File: config.mk
export PLATFORM = asap7
export DESIGN_NAME = alu_exec_unit_flat
export DESIGN_NICKNAME = d
export VERILOG_FILES = /design/src/rtl/alu_exec_unit_if.sv /design/src/rtl/alu_exec_unit.sv /design/src/flat_wrapper.sv
export SDC_FILE = /design/constraint.sdc
export NUM_CORES = 1
export LEC_CHECK = 0
export ABC_CLOCK_PERIOD_IN_PS = 578
export CAP_MARGIN = 15
export CELL_PAD_IN_SITES_DETAIL_PLACEMENT = 0
export CELL_PAD_IN_SITES_GLOBAL_PLACEMENT = 1
export CORE_MARGIN = 1
export CORE_UTILIZATION = 35
export CORNER = BC
export CTS_CLUSTER_DIAMETER = 5
export DETAILED_ROUTE_END_ITERATION = 16
export DONT_BUFFER_PORTS = 1
export PLACE_DENSITY_LB_ADDON = 0.1
export SYNTH_ARGS = -nofsm -noshare
export SYNTH_HDL_FRONTEND = slang
export SYNTH_SLANG_ARGS = --single-unit
File: constraint.sdc
# times in ps, capacitances in fF
create_clock -name clk -period 578 [get_ports clk]
set_input_delay 28.9 -clock clk [delete_from_list [all_inputs] [get_ports clk]]
set_output_delay 28.9 -clock clk [all_outputs]
set_load 0.5 [all_outputs]
File: src/rtl/alu_exec_unit_if.sv
// Request/response bundle between decode/control and the execute-stage ALU.
interface alu_exec_unit_if #(
  parameter int unsigned WIDTH   = 32,
  parameter int unsigned SHAMT_W = 5
);
  logic               in_valid;
  logic               in_ready;
  logic [3:0]         alu_operation;
  logic [WIDTH-1:0]   operand_a;
  logic [WIDTH-1:0]   operand_b;
  logic [SHAMT_W-1:0] shamt;
  logic               out_valid;
  logic [WIDTH-1:0]   result;
  logic               zero;
  logic               busy;

  modport master (
    output in_valid, alu_operation, operand_a, operand_b, shamt,
    input  in_ready, out_valid, result, zero, busy
  );

  modport slave (
    input  in_valid, alu_operation, operand_a, operand_b, shamt,
    output in_ready, out_valid, result, zero, busy
  );
endinterface

File: src/rtl/alu_exec_unit.sv
// Execute-stage ALU: single-cycle logic/arithmetic ops, iterative one-bit-per-clock
// shifts behind a valid/ready handshake; registered result and zero flag.
module alu_exec_unit #(
  parameter int unsigned WIDTH   = 32,
  parameter int unsigned SHAMT_W = 5
) (
  input logic            clk,
  input logic            reset,
  alu_exec_unit_if.slave bus
);

  localparam int unsigned HALF = WIDTH / 2;

  localparam logic [3:0] OP_AND = 4'b0000;
  localparam logic [3:0] OP_OR  = 4'b0001;
  localparam logic [3:0] OP_NOR = 4'b0010;
  localparam logic [3:0] OP_ADD = 4'b0011;
  localparam logic [3:0] OP_SUB = 4'b0100;
  localparam logic [3:0] OP_LUI = 4'b0101;
  localparam logic [3:0] OP_SRL = 4'b1110;
  localparam logic [3:0] OP_SLL = 4'b1111;

  typedef enum logic {S_IDLE, S_SHIFT} state_t;

  state_t             state;
  logic               ready_q;
  logic               busy_q;
  logic               valid_q;
  logic [WIDTH-1:0]   result_q;
  logic               zero_q;
  logic [WIDTH-1:0]   acc;
  logic [SHAMT_W-1:0] count;
  logic               dir_left;

  logic               is_sll_c;
  logic               is_shift_c;
  logic [WIDTH-1:0]   alu_c;
  logic [WIDTH-1:0]   first_c;
  logic [WIDTH-1:0]   next_c;

  assign is_sll_c   = (bus.alu_operation == OP_SLL);
  assign is_shift_c = is_sll_c || (bus.alu_operation == OP_SRL);
  assign first_c    = is_sll_c ? (bus.operand_b << 1) : (bus.operand_b >> 1);
  assign next_c     = dir_left ? (acc << 1) : (acc >> 1);

  // Single-cycle result; a shift reaching here has shamt = 0 and passes B through.
  always_comb begin
    alu_c = '0;
    case (bus.alu_operation)
      OP_AND:         alu_c = bus.operand_a & bus.operand_b;
      OP_OR:          alu_c = bus.operand_a | bus.operand_b;
      OP_NOR:         alu_c = ~(bus.operand_a | bus.operand_b);
      OP_ADD:         alu_c = bus.operand_a + bus.operand_b;
      OP_SUB:         alu_c = bus.operand_a - bus.operand_b;
      OP_LUI:         alu_c = {bus.operand_b[HALF-1:0], {HALF{1'b0}}};
      OP_SLL, OP_SRL: alu_c = bus.operand_b;
      default:        alu_c = '0;
    endcase
  end

  always_ff @(posedge clk or posedge reset) begin
    if (reset) begin
      state    <= S_IDLE;
      ready_q  <= 1'b1;
      busy_q   <= 1'b0;
      valid_q  <= 1'b0;
      result_q <= '0;
      zero_q   <= 1'b1;
      acc      <= '0;
      count    <= '0;
      dir_left <= 1'b0;
    end else begin
      valid_q <= 1'b0;
      case (state)
        S_IDLE: begin
          if (bus.in_valid) begin
            if (is_shift_c && (bus.shamt != '0)) begin
              // First bit of the shift happens on the accept edge.
              acc      <= first_c;
              count    <= bus.shamt - SHAMT_W'(1);
              dir_left <= is_sll_c;
              if (bus.shamt == SHAMT_W'(1)) begin
                result_q <= first_c;
                zero_q   <= (first_c == '0);
                valid_q  <= 1'b1;
              end else begin
                state   <= S_SHIFT;
                ready_q <= 1'b0;
                busy_q  <= 1'b1;
              end
            end else begin
              result_q <= alu_c;
              zero_q   <= (alu_c == '0);
              valid_q  <= 1'b1;
            end
          end
        end
        S_SHIFT: begin
          acc   <= next_c;
          count <= count - SHAMT_W'(1);
          if (count == SHAMT_W'(1)) begin
            result_q <= next_c;
            zero_q   <= (next_c == '0);
            valid_q  <= 1'b1;
            state    <= S_IDLE;
            ready_q  <= 1'b1;
            busy_q   <= 1'b0;
          end
        end
        default: begin
          state   <= S_IDLE;
          ready_q <= 1'b1;
          busy_q  <= 1'b0;
        end
      endcase
    end
  end

  assign bus.in_ready  = ready_q;
  assign bus.busy      = busy_q;
  assign bus.out_valid = valid_q;
  assign bus.result    = result_q;
  assign bus.zero      = zero_q;

endmodule

File: src/flat_wrapper.sv
// flat-port wrapper written by rule: the top's interface ports become plain ports
module alu_exec_unit_flat 
#(
  parameter int unsigned WIDTH   = 32,
  parameter int unsigned SHAMT_W = 5
)
  (clk, reset, bus_in_valid, bus_alu_operation, bus_operand_a, bus_operand_b, bus_shamt, bus_in_ready, bus_out_valid, bus_result, bus_zero, bus_busy);
  alu_exec_unit_if #(.WIDTH(WIDTH), .SHAMT_W(SHAMT_W)) bus_i ();
  input logic clk;
  input logic reset;
  input wire logic [$bits(bus_i.in_valid)-1:0] bus_in_valid;
  input wire logic [$bits(bus_i.alu_operation)-1:0] bus_alu_operation;
  input wire logic [$bits(bus_i.operand_a)-1:0] bus_operand_a;
  input wire logic [$bits(bus_i.operand_b)-1:0] bus_operand_b;
  input wire logic [$bits(bus_i.shamt)-1:0] bus_shamt;
  output wire logic [$bits(bus_i.in_ready)-1:0] bus_in_ready;
  output wire logic [$bits(bus_i.out_valid)-1:0] bus_out_valid;
  output wire logic [$bits(bus_i.result)-1:0] bus_result;
  output wire logic [$bits(bus_i.zero)-1:0] bus_zero;
  output wire logic [$bits(bus_i.busy)-1:0] bus_busy;
  assign bus_i.in_valid = bus_in_valid;
  assign bus_i.alu_operation = bus_alu_operation;
  assign bus_i.operand_a = bus_operand_a;
  assign bus_i.operand_b = bus_operand_b;
  assign bus_i.shamt = bus_shamt;
  assign bus_in_ready = bus_i.in_ready;
  assign bus_out_valid = bus_i.out_valid;
  assign bus_result = bus_i.result;
  assign bus_zero = bus_i.zero;
  assign bus_busy = bus_i.busy;
  alu_exec_unit #(.WIDTH(WIDTH), .SHAMT_W(SHAMT_W)) u_core (.clk(clk), .reset(reset), .bus(bus_i));
endmodule
# Word level (Yosys, flattened, before mapping)
# Cells that the tools add are included.
[word_totals] reg_bits=75 wordCells=82
[op_classes] n_addsub=4 n_eq_ne=14 n_mux=39 bitwise=4 n_reduce_logical=12
[ops] op="2-to-1 mux 32 bit" count=8
[ops] op="case mux 32 bit (7 select lines)" count=1
[ops] op="case mux 32 bit (2 select lines)" count=2
[ops] op="logical NOT 32 bit" count=3
[ops] op="adder 32 bit" count=1
[ops] op="bitwise AND 32 bit" count=1
[ops] op="NOT 32 bit" count=1
[ops] op="OR 32 bit" count=1
[ops] op="subtractor 32 bit" count=1
[ops] op="2-to-1 mux 1 bit" count=20
[ops] op="equality test 5 x 1 -> 1 bit, second input constant" count=2
[ops] op="2-to-1 mux 5 bit" count=2
[ops] op="case mux 1 bit (2 select lines)" count=5
[ops] op="case mux 5 bit (2 select lines)" count=1
[ops] op="subtractor 5 x 1 -> 5 bit, second input constant" count=2
[ops] op="equality test 4 x 2 -> 1 bit, second input constant" count=2
[ops] op="equality test 4 x 3 -> 1 bit, second input constant" count=2
[ops] op="equality test 4 bit, second input constant" count=2
[ops] op="!= test 2 bit, second input constant" count=3
[ops] op="AND reduction 3 bit" count=2
[ops] op="nonzero test 5 bit" count=1
[ops] op="equality test 4 x 1 -> 1 bit, second input constant" count=1
[ops] op="logical NOT 4 bit" count=1
[ops] op="AND reduction 4 bit" count=1
[ops] op="other kinds (7)" count=7

# Longest topological paths before layout
# Gate-level depths: netlist of the first run.
[logic_depth] depth_word=7 mapped_depth=22 mapped_depth_nobuf=17

# Least setup slack after synthesis of the first run
# No wires, ideal clock.
[synth_path] path_kind="input to register" start="input port bus_alu_operation[2]" end="register u_core.zero_q (netlist: u_core.bus.zero)" t_arrival_ps=529.4 required_ps=563.1 path_slack_ps=33.8 cell_stages=21 path_cell_list="BUFx3 > INVx1 > BUFx3 > OR3x1 > BUFx2 > BUFx2 > AND2x2 > XNOR2x2 > FAx1 > XOR2x2 > XNOR2x2 > AO222x2 > INVx1 > AND5x1 > AND5x1 > AND4x1 > AND5x1 > AND5x1 > AND5x1 > AND5x1 > OA222x2"
[synth_via] elab_chain_cells=7 elab_cells_between_ends=21 classes_between="eq/ne: 8; mux: 6; reduce/logical: 7"
[synth_rtl] item="start, declared" line="flat_wrapper.sv:12" rtl="input wire logic [$bits(bus_i.alu_operation)-1:0] bus_alu_operation;"
[synth_rtl] item="equality test 4 bit, on equally long branches" line="alu_exec_unit.sv:42, alu_exec_unit.sv:49, alu_exec_unit.sv:41"
[synth_rtl] item="OR reduction 2 bit / 2-to-1 mux 32 bit (equally long branches)" line="alu_exec_unit.sv:49, alu_exec_unit.sv:43"
[synth_rtl] item="case mux 32 bit (7 select lines) / logical NOT 32 bit (equally long branches)" line="alu_exec_unit.sv:49, alu_exec_unit.sv:84"
[synth_rtl] item="logical NOT 32 bit / 2-to-1 mux 1 bit (equally long branches)" line="alu_exec_unit.sv:93, alu_exec_unit.sv:82"
[synth_rtl] item="2-to-1 mux 1 bit" line="alu_exec_unit.sv:77" rtl="if (is_shift_c && (bus.shamt != '0)) begin"
[synth_rtl] item="2-to-1 mux 1 bit" line="alu_exec_unit.sv:76" rtl="if (bus.in_valid) begin"
[synth_rtl] item="case mux 1 bit (2 select lines)" line="alu_exec_unit.sv:74" rtl="case (state)"
[synth_rtl] item="end signal, assigned" line="alu_exec_unit.sv:84" rtl="zero_q <= (first_c == '0);"
[synth_rtl] item="end signal, assigned" line="alu_exec_unit.sv:93" rtl="zero_q <= (alu_c == '0);"
[synth_rtl] item="end signal, assigned" line="alu_exec_unit.sv:103" rtl="zero_q <= (next_c == '0);"
[synth_rtl] item="end, declared" line="alu_exec_unit.sv:30" rtl="logic zero_q;"
# Several ways; a longest one is shown, not always the timed one. The select of a mux whose other input is x is not followed.
# A chain may end at the register's enable or synchronous reset.

# Worst setup path after layout of the first run
[layout_path] start="input port bus_alu_operation[0]" end="register u_core.zero_q (netlist: u_core.bus.zero)"
# The elaborated chain is that of the path after synthesis.

==> results of run 1 <==
[cell usage after synthesis (14+ instances only)]
master         n
NAND2x1       67
OAI21x1       16
XOR2x2        27
AND3x1        68
OR2x2         28
MAJx2         38
AND2x2        58
BUFx2        119
OA211x2       68
OA21x2        57
AO21x1       104
DFFASRHQNx1   75
INVx1        137
AO32x1        32
OR4x1         37
AOI21x1       32
AOI211x1      16
AO221x1       55
XNOR2x2       50
NOR2x1        72
OR3x1         62
OA31x2        14
AND4x1        24
[worst reg2reg max path: stages, from the launching register on]
cell	delay, ps
DFFASRHQNx1	74
AND2x2	38
INVx1	8
AO21x1	16
AND2x2	56
INVx1	27
BUFx3	36
OA211x2	51
AOI21x1	11
[logic make-up after synthesis]
family | count (synthesis) | share of synthesized area (%)
XOR/XNOR | 78 | 7.66
AO/OA/AOI/OAI | 465 | 35.7
flip-flops | 75 | 17.4
AND/OR/NAND/NOR | 459 | 26.3
buffers and inverters | 267 | 9.79
other | 1 | 0.0268
adder cells (fa/ha/maj) | 39 | 3.17
[cells in the final DEF (no fill, tap or decap), drive strengths merged, types with 11 or more instances in the layout]
master	n
AND2	58
AND3	68
AND4	25
AND5	13
AO21	104
AO221	55
AO222	11
AO31	11
AO32	32
AOI21	32
AOI211	16
AOI22	13
BUF	34
DFFASRHQN	75
INV	137
MAJ	38
NAND2	67
NOR2	72
OA21	57
OA211	68
OA31	14
OAI21	16
OR2	28
OR3	63
OR4	38
OR5	11
TIEHI	75
XNOR2	51
XOR2	27
[routing by layer]
metal	up-vias	track usage [%]
M3	815	23.1
M4	114	2.54
M2	8178	26.4
M1	4989	-
M5	0	2.28
M7	-	0
M6	0	0
[final timing paths]
path,startpoint,endpoint,slack [ps]
setup / recovery,bus_alu_operation[0],u_core.bus.zero$_DFFE_PP1P_,124
hold / removal,bus_operand_b[30],u_core.acc[31]$_DFFE_PP0P_,4
setup reg to reg,u_core.state$_DFF_PP0_,u_core.bus.result[31]$_DFFE_PP0P_,247
hold reg to reg,u_core.bus.result[25]$_DFFE_PP0P_,u_core.bus.result[25]$_DFFE_PP0P_,39
max in group asynchronous,reset,u_core.acc[25]$_DFFE_PP0P_,479
min in group asynchronous,reset,u_core.bus.result[4]$_DFFE_PP0P_,8
[per-stage QoR]
step | power, W | hold WS [ps] | std cells | util, %
floorplan | 0.00116 | 37.0 | 1458 | -
global placement | 0.00124 | 38.9 | 1501 | 35.4
detailed placement | 0.00124 | 38.8 | 1502 | 35.4
CTS | 0.00143 | 1.88 | 1520 | 36.0
global route | 0.00148 | 2.16 | 1520 | 36.0
finish | 0.00142 | 4.19 | 1520 | 36.0
[power by group]
| group | switching (W) | total [W] | internal [W] | leakage (nW) |
|---|---|---|---|---|
| registers | 0.0000930 | 0.000439 | 0.000346 | 8.77 |
| clock network | 0.0000704 | 0.000187 | 0.000117 | 2.29 |
| logic | 0.000402 | 0.000798 | 0.000396 | 83.8 |
| total | 0.000566 | 0.00142 | 0.000858 | 94.8 |
[flip-flops by register name (all words and copies together), names as in the netlist]
name,cells
u_core.bus.result,32
u_core.bus.zero,1
u_core.dir_left,1
u_core.bus.in_ready,1
u_core.count,5
u_core.bus.busy,1
u_core.state,1
u_core.acc,32
u_core.bus.out_valid,1
[what timing repair did]
action / CTS / global route
gates resized for setup: 0 / 0
hold endpoints to repair: 5 / 0
hold buffers: 2 / 0
[layout make-up]
| class | count | area, um^2 | share of cell area (%) |
|---|---|---|---|
| Tie cell | 75 | 3.28 | 1.98 |
| Timing Repair Buffer | 18 | 1.60 | 0.969 |
| Tap cell | 158 | 4.61 | 2.78 |
| Sequential cell | 75 | 28.4 | 17.2 |
| Inverter | 137 | 6.01 | 3.63 |
| Multi-Input combinational cell | 1041 | 119 | 71.9 |
| Clock buffer | 16 | 2.65 | 1.60 |
==> run summary, run 1 <==
CP peak stage delay = 35 ps
Final Hold Viols = 0
Critical path's slowest cell = XOR2x2
Vias = 14.1k
Async set-reset flop share out of synthesis = 100%
Die area = 558 um^2
Crit end category = register
Vias in the first global route = 11.8k
I/O pins = 112
Synth top area cells = DFFASRHQNx1 17%, AO21x1 5.6%, BUFx2 5.3%, AO221x1 4.9%, XNOR2x2 4.9%
Drt drc = 0
CTS tree = built
Post-Layout Inst Area = 166 um^2
M2 wire length = 2180 um
Final ANT Viol Nets = 0
Sequential element share of the synthesized area = 17.4%
Final min period = 454 ps
Gpl congestion = 0.597
MaxCap Viol Count = 0
Pin count of the biggest net entering global routing = 65
Die height = 23.6 um
Min-Delay Path Class = input port to register
Max Freq = 2.20 GHz
Cell Rows = 79
Antenna diode count = 0
CTS sink cnt = 75
Core Region = 460 um^2
Tot GR Track Use = 11.2%
Initial core utilization = 35.6%
Reg clk slew, reported paths = 12 ps
Yosys top cell area share = 17.4%
Arrival time at the worst endpoint = 481 ps
Wire length per cell = 3.56 um
Outcome = complete, no violations
Crit-path cells = OR2x2 > OR3x1 > AND2x2 > XNOR2x2 > FAx1 > XOR2x2 > XNOR2x2 > AO222x2 > INVx1 > AND5x1 > AND5x1 > AND4x1 > AND5x1 > AND5x1 > AND5x1 > AND5x1 > OA222x2
R2R cell count = 8
Final Cycle Share = 78.5%
Final-report max-slew violation count = 0
Post-Syn Instances = 1,384
Die span in x = 23.6 um
Leak pwr = 94.8 nW
Final setup fails = 0
Setup_tns = 0 ps
Post-Route WL = 5420 um
H-tree levels = 3
Synth Flop Type = DFFASRHQNx1
Cell Pwr Density = 8600 mW/mm^2
Final worst slack = 124 ps
CP delay by family, top = simple AND/OR/NAND/NOR gates
Clock buffer depth = 2
Via/cell ratio = 9.27
Syn Area/Cell = 0.118 um^2
Crit-path max FO = 58
Slew margin rel. = 37.2%
Share of layout cells above drive strength 1 = 30.5%
Worst slew pin tran = 201 ps
Pre-CTS WS = 88.1 ps
Final nets = 1,434
First-pass GRT wire length = 7660 um
Fill cells = 2,376
Yosys cell types = 47
DP Wirelength = 4110 um
CTS root buffer = BUFx8
Worst Hold Path Cells = 2
WS Path Type = input port to register
Stages on worst setup path = 17
# Post-CTS Setup Buffers = 0
Synthesized flop and latch total = 75
Insertion delay to the later sink of the worst-skew pair = 42 ps
Unrepaired setup endpoints after global routing = no
Clk_skew = 2.96 ps
Synth area leader = DFFASRHQNx1
CP required = 605 ps
Yosys Warn Count = 1
CP Launch Type = input port
Buffers on Ports = 0
Placed Area = 163 um^2
CP Buf/Inv Count = 1
DR iter-0 viols = 470
WL M4 = 417 um
Maximum vdd drop = 0.00390 V
Crit-path most repeated cell = AND5x1
Layout area overhead = 1.28%
Total grt overflow = 0
M3 wire length = 2670 um
CTS Buf Count = 9
Highest routed layer = M5
Pre-antenna DRT Iters = 4
Synthesized area = 163 um^2
Power figures use the tool's default switching activity.
==> run 2: changes to the inputs <==
- ABC_AREA: not set -> 1
- ABC_CLOCK_PERIOD_IN_PS: 578 -> 470
- clock period: 578 -> 470 ps (I/O delays scaled with it)
==> run summary, run 2 <==
CTS tree = built
Drt drc = 0
Yosys top cell area share = 16.4%
WL M4 = 410 um
WS Path Type = input port to register
Most frequent cell after synthesis = INVx1
Final ANT Viol Nets = 0
Layout area overhead = 3.23%
Unrepaired setup endpoints after global routing = no
Die area = 589 um^2
Wire length per cell = 3.12 um
First-pass GRT wire length = 8040 um
Die span in x = 24.3 um
H-tree levels = 3
Final min period = 382 ps
Finished Core Util = 36.4%
Final Hold Viols = 0
Vias in the first global route = 12.6k
CP peak stage delay = 42 ps
Most common cell after layout, fill and taps aside = INVx1
Switching Power = 0.000834 W
Cell Pwr Density = 10,200 mW/mm^2
Seq pwr share = 29.1%
Setup_tns = 0 ps
Crit-path most repeated cell = NOR2x1
Buffers on Ports = 0
Core Region = 493 um^2
Post-Route WL = 5630 um
Initial core utilization = 35.3%
Crit end category = register
I/O pins = 112
CTS sink cnt = 75
Reg clk slew, reported paths = 12 ps
Switching Fraction = 45.5%
Reg area = 28.4 um^2
Gpl congestion = 0.579
Syn Area/Cell = 0.107 um^2
Gate power share = 59.5%
Pin count of the biggest net entering global routing = 50
Clk network pwr share = 11.4%
Worst slew pin tran = 195 ps
Final worst slack = 87.8 ps
Crit-path max FO = 34
Clk_skew = 2.32 ps
Arrival time at the worst endpoint = 417 ps
Synth Flop Type = DFFASRHQNx1
Clock buffer depth = 2
Final setup fails = 0
Area taken by multi-input logic gates = 126 um^2
DR iter-0 viols = 302
Most frequent cells in the layout = 263 x INVx1, 220 x NOR2x1, 154 x AO21x1
CP Launch Type = input port
Share of layout cells above drive strength 1 = 13.7%
Synthesized area = 174 um^2
Antenna diode count = 0
Final Cycle Share = 81.3%
Final-report max-slew violation count = 0
Yosys Warn Count = 1
Min-Delay Path Class = input port to register
Async set-reset flop share out of synthesis = 100%
Total grt overflow = 0
Crit-path cells = INVx2 > NAND2x1 > NOR2x1 > BUFx3 > NOR2x1 > NOR2x1 > XOR2x2 > NAND2x1 > NAND2x1 > NOR2x1 > NAND2x2 > NOR2x1 > NOR2x1 > OAI21x1 > NAND2x1 > NAND2x1 > AND2x2 > OAI21x1 > NOR2x1 > NAND2x1 > NOR3x1 > OAI21x1 > AOI21x1
Placed Area = 176 um^2
Post-Syn Instances = 1,618
CTS Buf Count = 9
Synth cell count leaders = 265 x INVx1, 220 x NOR2x1, 154 x AO21x1, 153 x NAND2x1, 137 x OAI21x1
Post-Layout Inst Area = 179 um^2
Tot GR Track Use = 11.4%
Max Freq = 2.62 GHz
Synth area leader = DFFASRHQNx1
CP Buf/Inv Count = 2
Final nets = 1,715
Critical path's slowest cell = NOR2x1
Hold WS = 4.06 ps
Pint = 0.00100 W
Cell Rows = 82
Pre-CTS WS = 51.0 ps
MaxCap Viol Count = 0
M3 wire length = 2730 um
Die height = 24.3 um
DP Wirelength = 4660 um
Yosys cell types = 43
Synth top area cells = DFFASRHQNx1 16%, NOR2x1 11%, OAI21x1 9.2%, AOI21x1 9.1%, AO21x1 7.8%
Maximum vdd drop = 0.00318 V
Vias = 14.5k
Slew margin rel. = 39.0%
Synthesized flop and latch total = 75
CP delay by family, top = simple AND/OR/NAND/NOR gates
Insertion delay to the later sink of the worst-skew pair = 41 ps
Fill cells = 2,653
Via/cell ratio = 8.00
Pre-antenna DRT Iters = 4
CTS root buffer = BUFx8
CP required = 505 ps
Sequential element share of the synthesized area = 16.4%
Outcome = complete, no violations
Leak pwr = 93.6 nW
M2 wire length = 2310 um
## run 2: worst paths after layout
| check | cells past startpoint | endpoint | slack, ps | from |
|---|---|---|---|---|
| min reg2reg | 1 | u_core.bus.in_ready$_DFFE_PP1P_ | 39 | u_core.bus.in_ready$_DFFE_PP1P_ |
| min in group asynchronous | 2 | u_core.bus.busy$_DFFE_PP0P_ | 5 | reset |
| min | 2 | u_core.acc[31]$_DFFE_PP0P_ | 4 | bus_in_valid |
| max in group asynchronous | 3 | u_core.bus.result[18]$_DFFE_PP0P_ | 360 | reset |
| max | 23 | u_core.bus.zero$_DFFE_PP1P_ | 88 | bus_alu_operation[0] |
| max reg2reg | 3 | u_core.acc[24]$_DFFE_PP0P_ | 113 | u_core.state$_DFF_PP0_ |
## run 2: layout make-up
type	count	share of cell area, %
multi-input cells	1182	70.5
flip-flops and latches	75	15.9
inverters	271	6.69
well taps	164	2.67
tie cells	75	1.83
clock buffers	14	1.26
repair buffers	24	1.18
clock inverters	1	0.0407
## run 2: per-layer routing
layer | vias up | part of all wire, % | track usage (%)
M7 | - | 0 | 0
M3 | 716 | 49 | 23.1
M2 | 8277 | 41 | 27.2
M6 | 0 | 0 | 0
M4 | 97 | 7.3 | 2.36
M5 | 0 | 3.0 | 2.43
M1 | 5362 | - | -
## run 2: power by group through the flow
| stage | Sequential [W] | Clock (W) | Combinational [W] |
|---|---|---|---|
| 5_1_grt | 0.000542 | 0.000223 | 0.00114 |
| 4_1_cts | 0.000533 | 0.000214 | 0.00109 |
| 3_3_place_gp | 0.000540 | 0 | 0.00109 |
| 6_report | 0.000533 | 0.000210 | 0.00109 |
| 2_1_floorplan | 0.000507 | 0 | 0.000996 |
| 3_5_place_dp | 0.000538 | 0 | 0.00109 |
## run 2: what timing repair did
item	in CTS	in global routing
hold buffers	6	1
endpoints found under the setup margin	0	0
resized for setup	0	0
setup buffers	0	0
hold endpoints to repair	20	1
## run 2: cell families (layout without fill, tap and decap cells)
group | after synthesis | in the layout | share of synthesized area, %
AO/OA/AOI/OAI | 592 | 592 | 38.7
AND/OR/NAND/NOR | 561 | 561 | 31.3
buffers and inverters | 360 | 310 | 10.8
flip-flops | 75 | 75 | 16.4
XOR/XNOR | 26 | 26 | 2.41
adder cells (fa/ha/maj) | 3 | 3 | 0.269
other | 1 | 75 | 0.0252
## run 2: stage by stage
stage | total power [W] | std cells
floorplan | 0.00150 | 1692
global placement | 0.00163 | 1784
detailed placement | 0.00163 | 1784
CTS | 0.00184 | 1805
global route | 0.00191 | 1806
finish | 0.00183 | 1806
## run 2: worst reg2reg max path, stage delays in order, from the launching register on
cell,delay (ps)
DFFASRHQNx1,99
INVx1,87
NOR2x1,98
AO221x1,68
==> run 3: changes to the inputs <==
- ABC_CLOCK_PERIOD_IN_PS: 470 -> 390
- clock period: 470 -> 390 ps (I/O delays scaled with it)
==> run summary, run 3 (synthesis gave the netlist of run 2 again) <==
Max Freq = 2.89 GHz
Die area = 589 um^2
Outcome = complete, no violations
Reg area = 28.4 um^2
Pre-antenna DRT Iters = 4
Layout area overhead = 4.69%
Pin count of the biggest net entering global routing = 54
Fill cells = 2,682
Final ANT Viol Nets = 0
Die height = 24.3 um
Final nets = 1,739
Final Cycle Share = 88.8%
# Post-CTS Setup Buffers = 0
Post-Route WL = 5620 um
Leak pwr = 96.4 nW
Most frequent cells in the layout = 263 x INVx1, 220 x NOR2x1, 154 x AO21x1
Setup_tns = 0 ps
I/O pins = 112
Post-Layout Cell Count = 1,831
Antenna diode count = 0
Core Region = 493 um^2
Clock buffer depth = 2
CTS sink cnt = 75
Finished Core Util = 36.9%
Area taken by multi-input logic gates = 126 um^2
DP Wirelength = 4700 um
Tot GR Track Use = 11.4%
Cell Pwr Density = 12,300 mW/mm^2
Insertion delay to the later sink of the worst-skew pair = 41 ps
Final-report max-slew violation count = 0
Unrepaired setup endpoints after global routing = no
Slew margin rel. = 44.4%
CTS root buffer = BUFx8
H-tree levels = 3
Crit-path max FO = 34
CTS resizes = 0
Clk_skew = 2.07 ps
Post-placement cell count = 1,804
Final setup fails = 0
Buffers on Ports = 0
Gpl congestion = 0.597
Cell Rows = 82
DR iter-0 viols = 260
Via/cell ratio = 7.90
Arrival time at the worst endpoint = 382 ps
CP Launch Type = input port
Initial core utilization = 35.3%
Vias in the first global route = 13.0k
CP required = 426 ps
Post-CTS Hold Buffers = 11
Reg clk slew, reported paths = 12 ps
Crit end category = register
Worst slew pin tran = 178 ps
Drt drc = 0
CTS tree = built
CTS Buf Count = 9
Maximum vdd drop = 0.00633 V
Share of layout cells above drive strength 1 = 15.0%
First-pass GRT wire length = 8120 um
WS Path Type = input port to register
Final min period = 346 ps
Vias = 14.5k
Min-Delay Path Class = input port to register
Total grt overflow = 0
Most common cell after layout, fill and taps aside = INVx1
MaxCap Viol Count = 0
Wire length per cell = 3.07 um
Final Hold Viols = 0
Die span in x = 24.3 um
## run 3: changes by cell type in the layout (fill, tap and decap cells not counted), sizes merged
cell,before,now
BUF,38,64
INV,272,271
## run 3: layer usage
metal | GRT usage, % | up-vias | routed length [um]
M1 | - | 5411 | -
M2 | 26.6 | 8260 | 2290
M3 | 23.3 | 695 | 2720
M4 | 2.89 | 102 | 418
M5 | 2.64 | 0 | 190
M6 | 0 | 0 | 0
M7 | 0 | - | 0
## run 3: worst max-delay path, cell delays in order
cell,delay [ps]
INVx2,8
NAND2x1,9
NOR2x1,21
BUFx3,29
AOI21x1,20
NOR2x1,15
XOR2x2,29
NAND2x1,9
NAND2x1,20
NOR2x1,23
NAND2x1,28
NOR2x1,17
AO21x1,23
AND2x2,19
OAI21x1,15
NOR2x1,15
NAND3x1,13
NOR3x1,15
OAI21x1,12
AOI21x1,9
## run 3: power breakdown
group | internal [W] | switching [W] | total, W
Sequential | 0.000507 | 0.000124 | 0.000632
Combinational | 0.000553 | 0.000776 | 0.00133
Clock | 0.000173 | 0.000105 | 0.000278
Total | 0.00123 | 0.00100 | 0.00224
## run 3: area by class of cell
cell class | count | area share [%]
multi-input combinational | 1182 | 69.5
timing repair buffer | 48 | 2.38
clock buffer | 16 | 1.46
sequential | 75 | 15.6
tie | 75 | 1.80
tap | 164 | 2.63
inverter | 271 | 6.59
## run 3: metrics by stage
stage | setup slack, ps | hold WS (ps) | cell area, um^2 | total power [W]
2_1_floorplan | 22.8 | 31.7 | 177 | 0.00181
3_3_place_gp | 3.37 | 28.4 | 178 | 0.00196
3_5_place_dp | 5.12 | 28.4 | 178 | 0.00196
4_1_cts | 48.0 | 1.76 | 182 | 0.00224
5_1_grt | 29.8 | 3.49 | 182 | 0.00233
6_report | 43.7 | 3.74 | 182 | 0.00224
## run 3: final timing paths
check	startpoint	slack [ps]	cells after the start	endpoint
max	bus_alu_operation[0]	44	20	u_core.bus.zero$_DFFE_PP1P_
min	bus_operand_a[1]	4	5	u_core.bus.result[1]$_DFFE_PP0P_
max reg2reg	u_core.state$_DFF_PP0_	121	6	u_core.acc[0]$_DFFE_PP0P_
min reg2reg	u_core.bus.in_ready$_DFFE_PP1P_	38	1	u_core.bus.in_ready$_DFFE_PP1P_
max in group asynchronous	reset	294	5	u_core.acc[23]$_DFFE_PP0P_
min in group asynchronous	reset	12	4	u_core.bus.result[5]$_DFFE_PP0P_
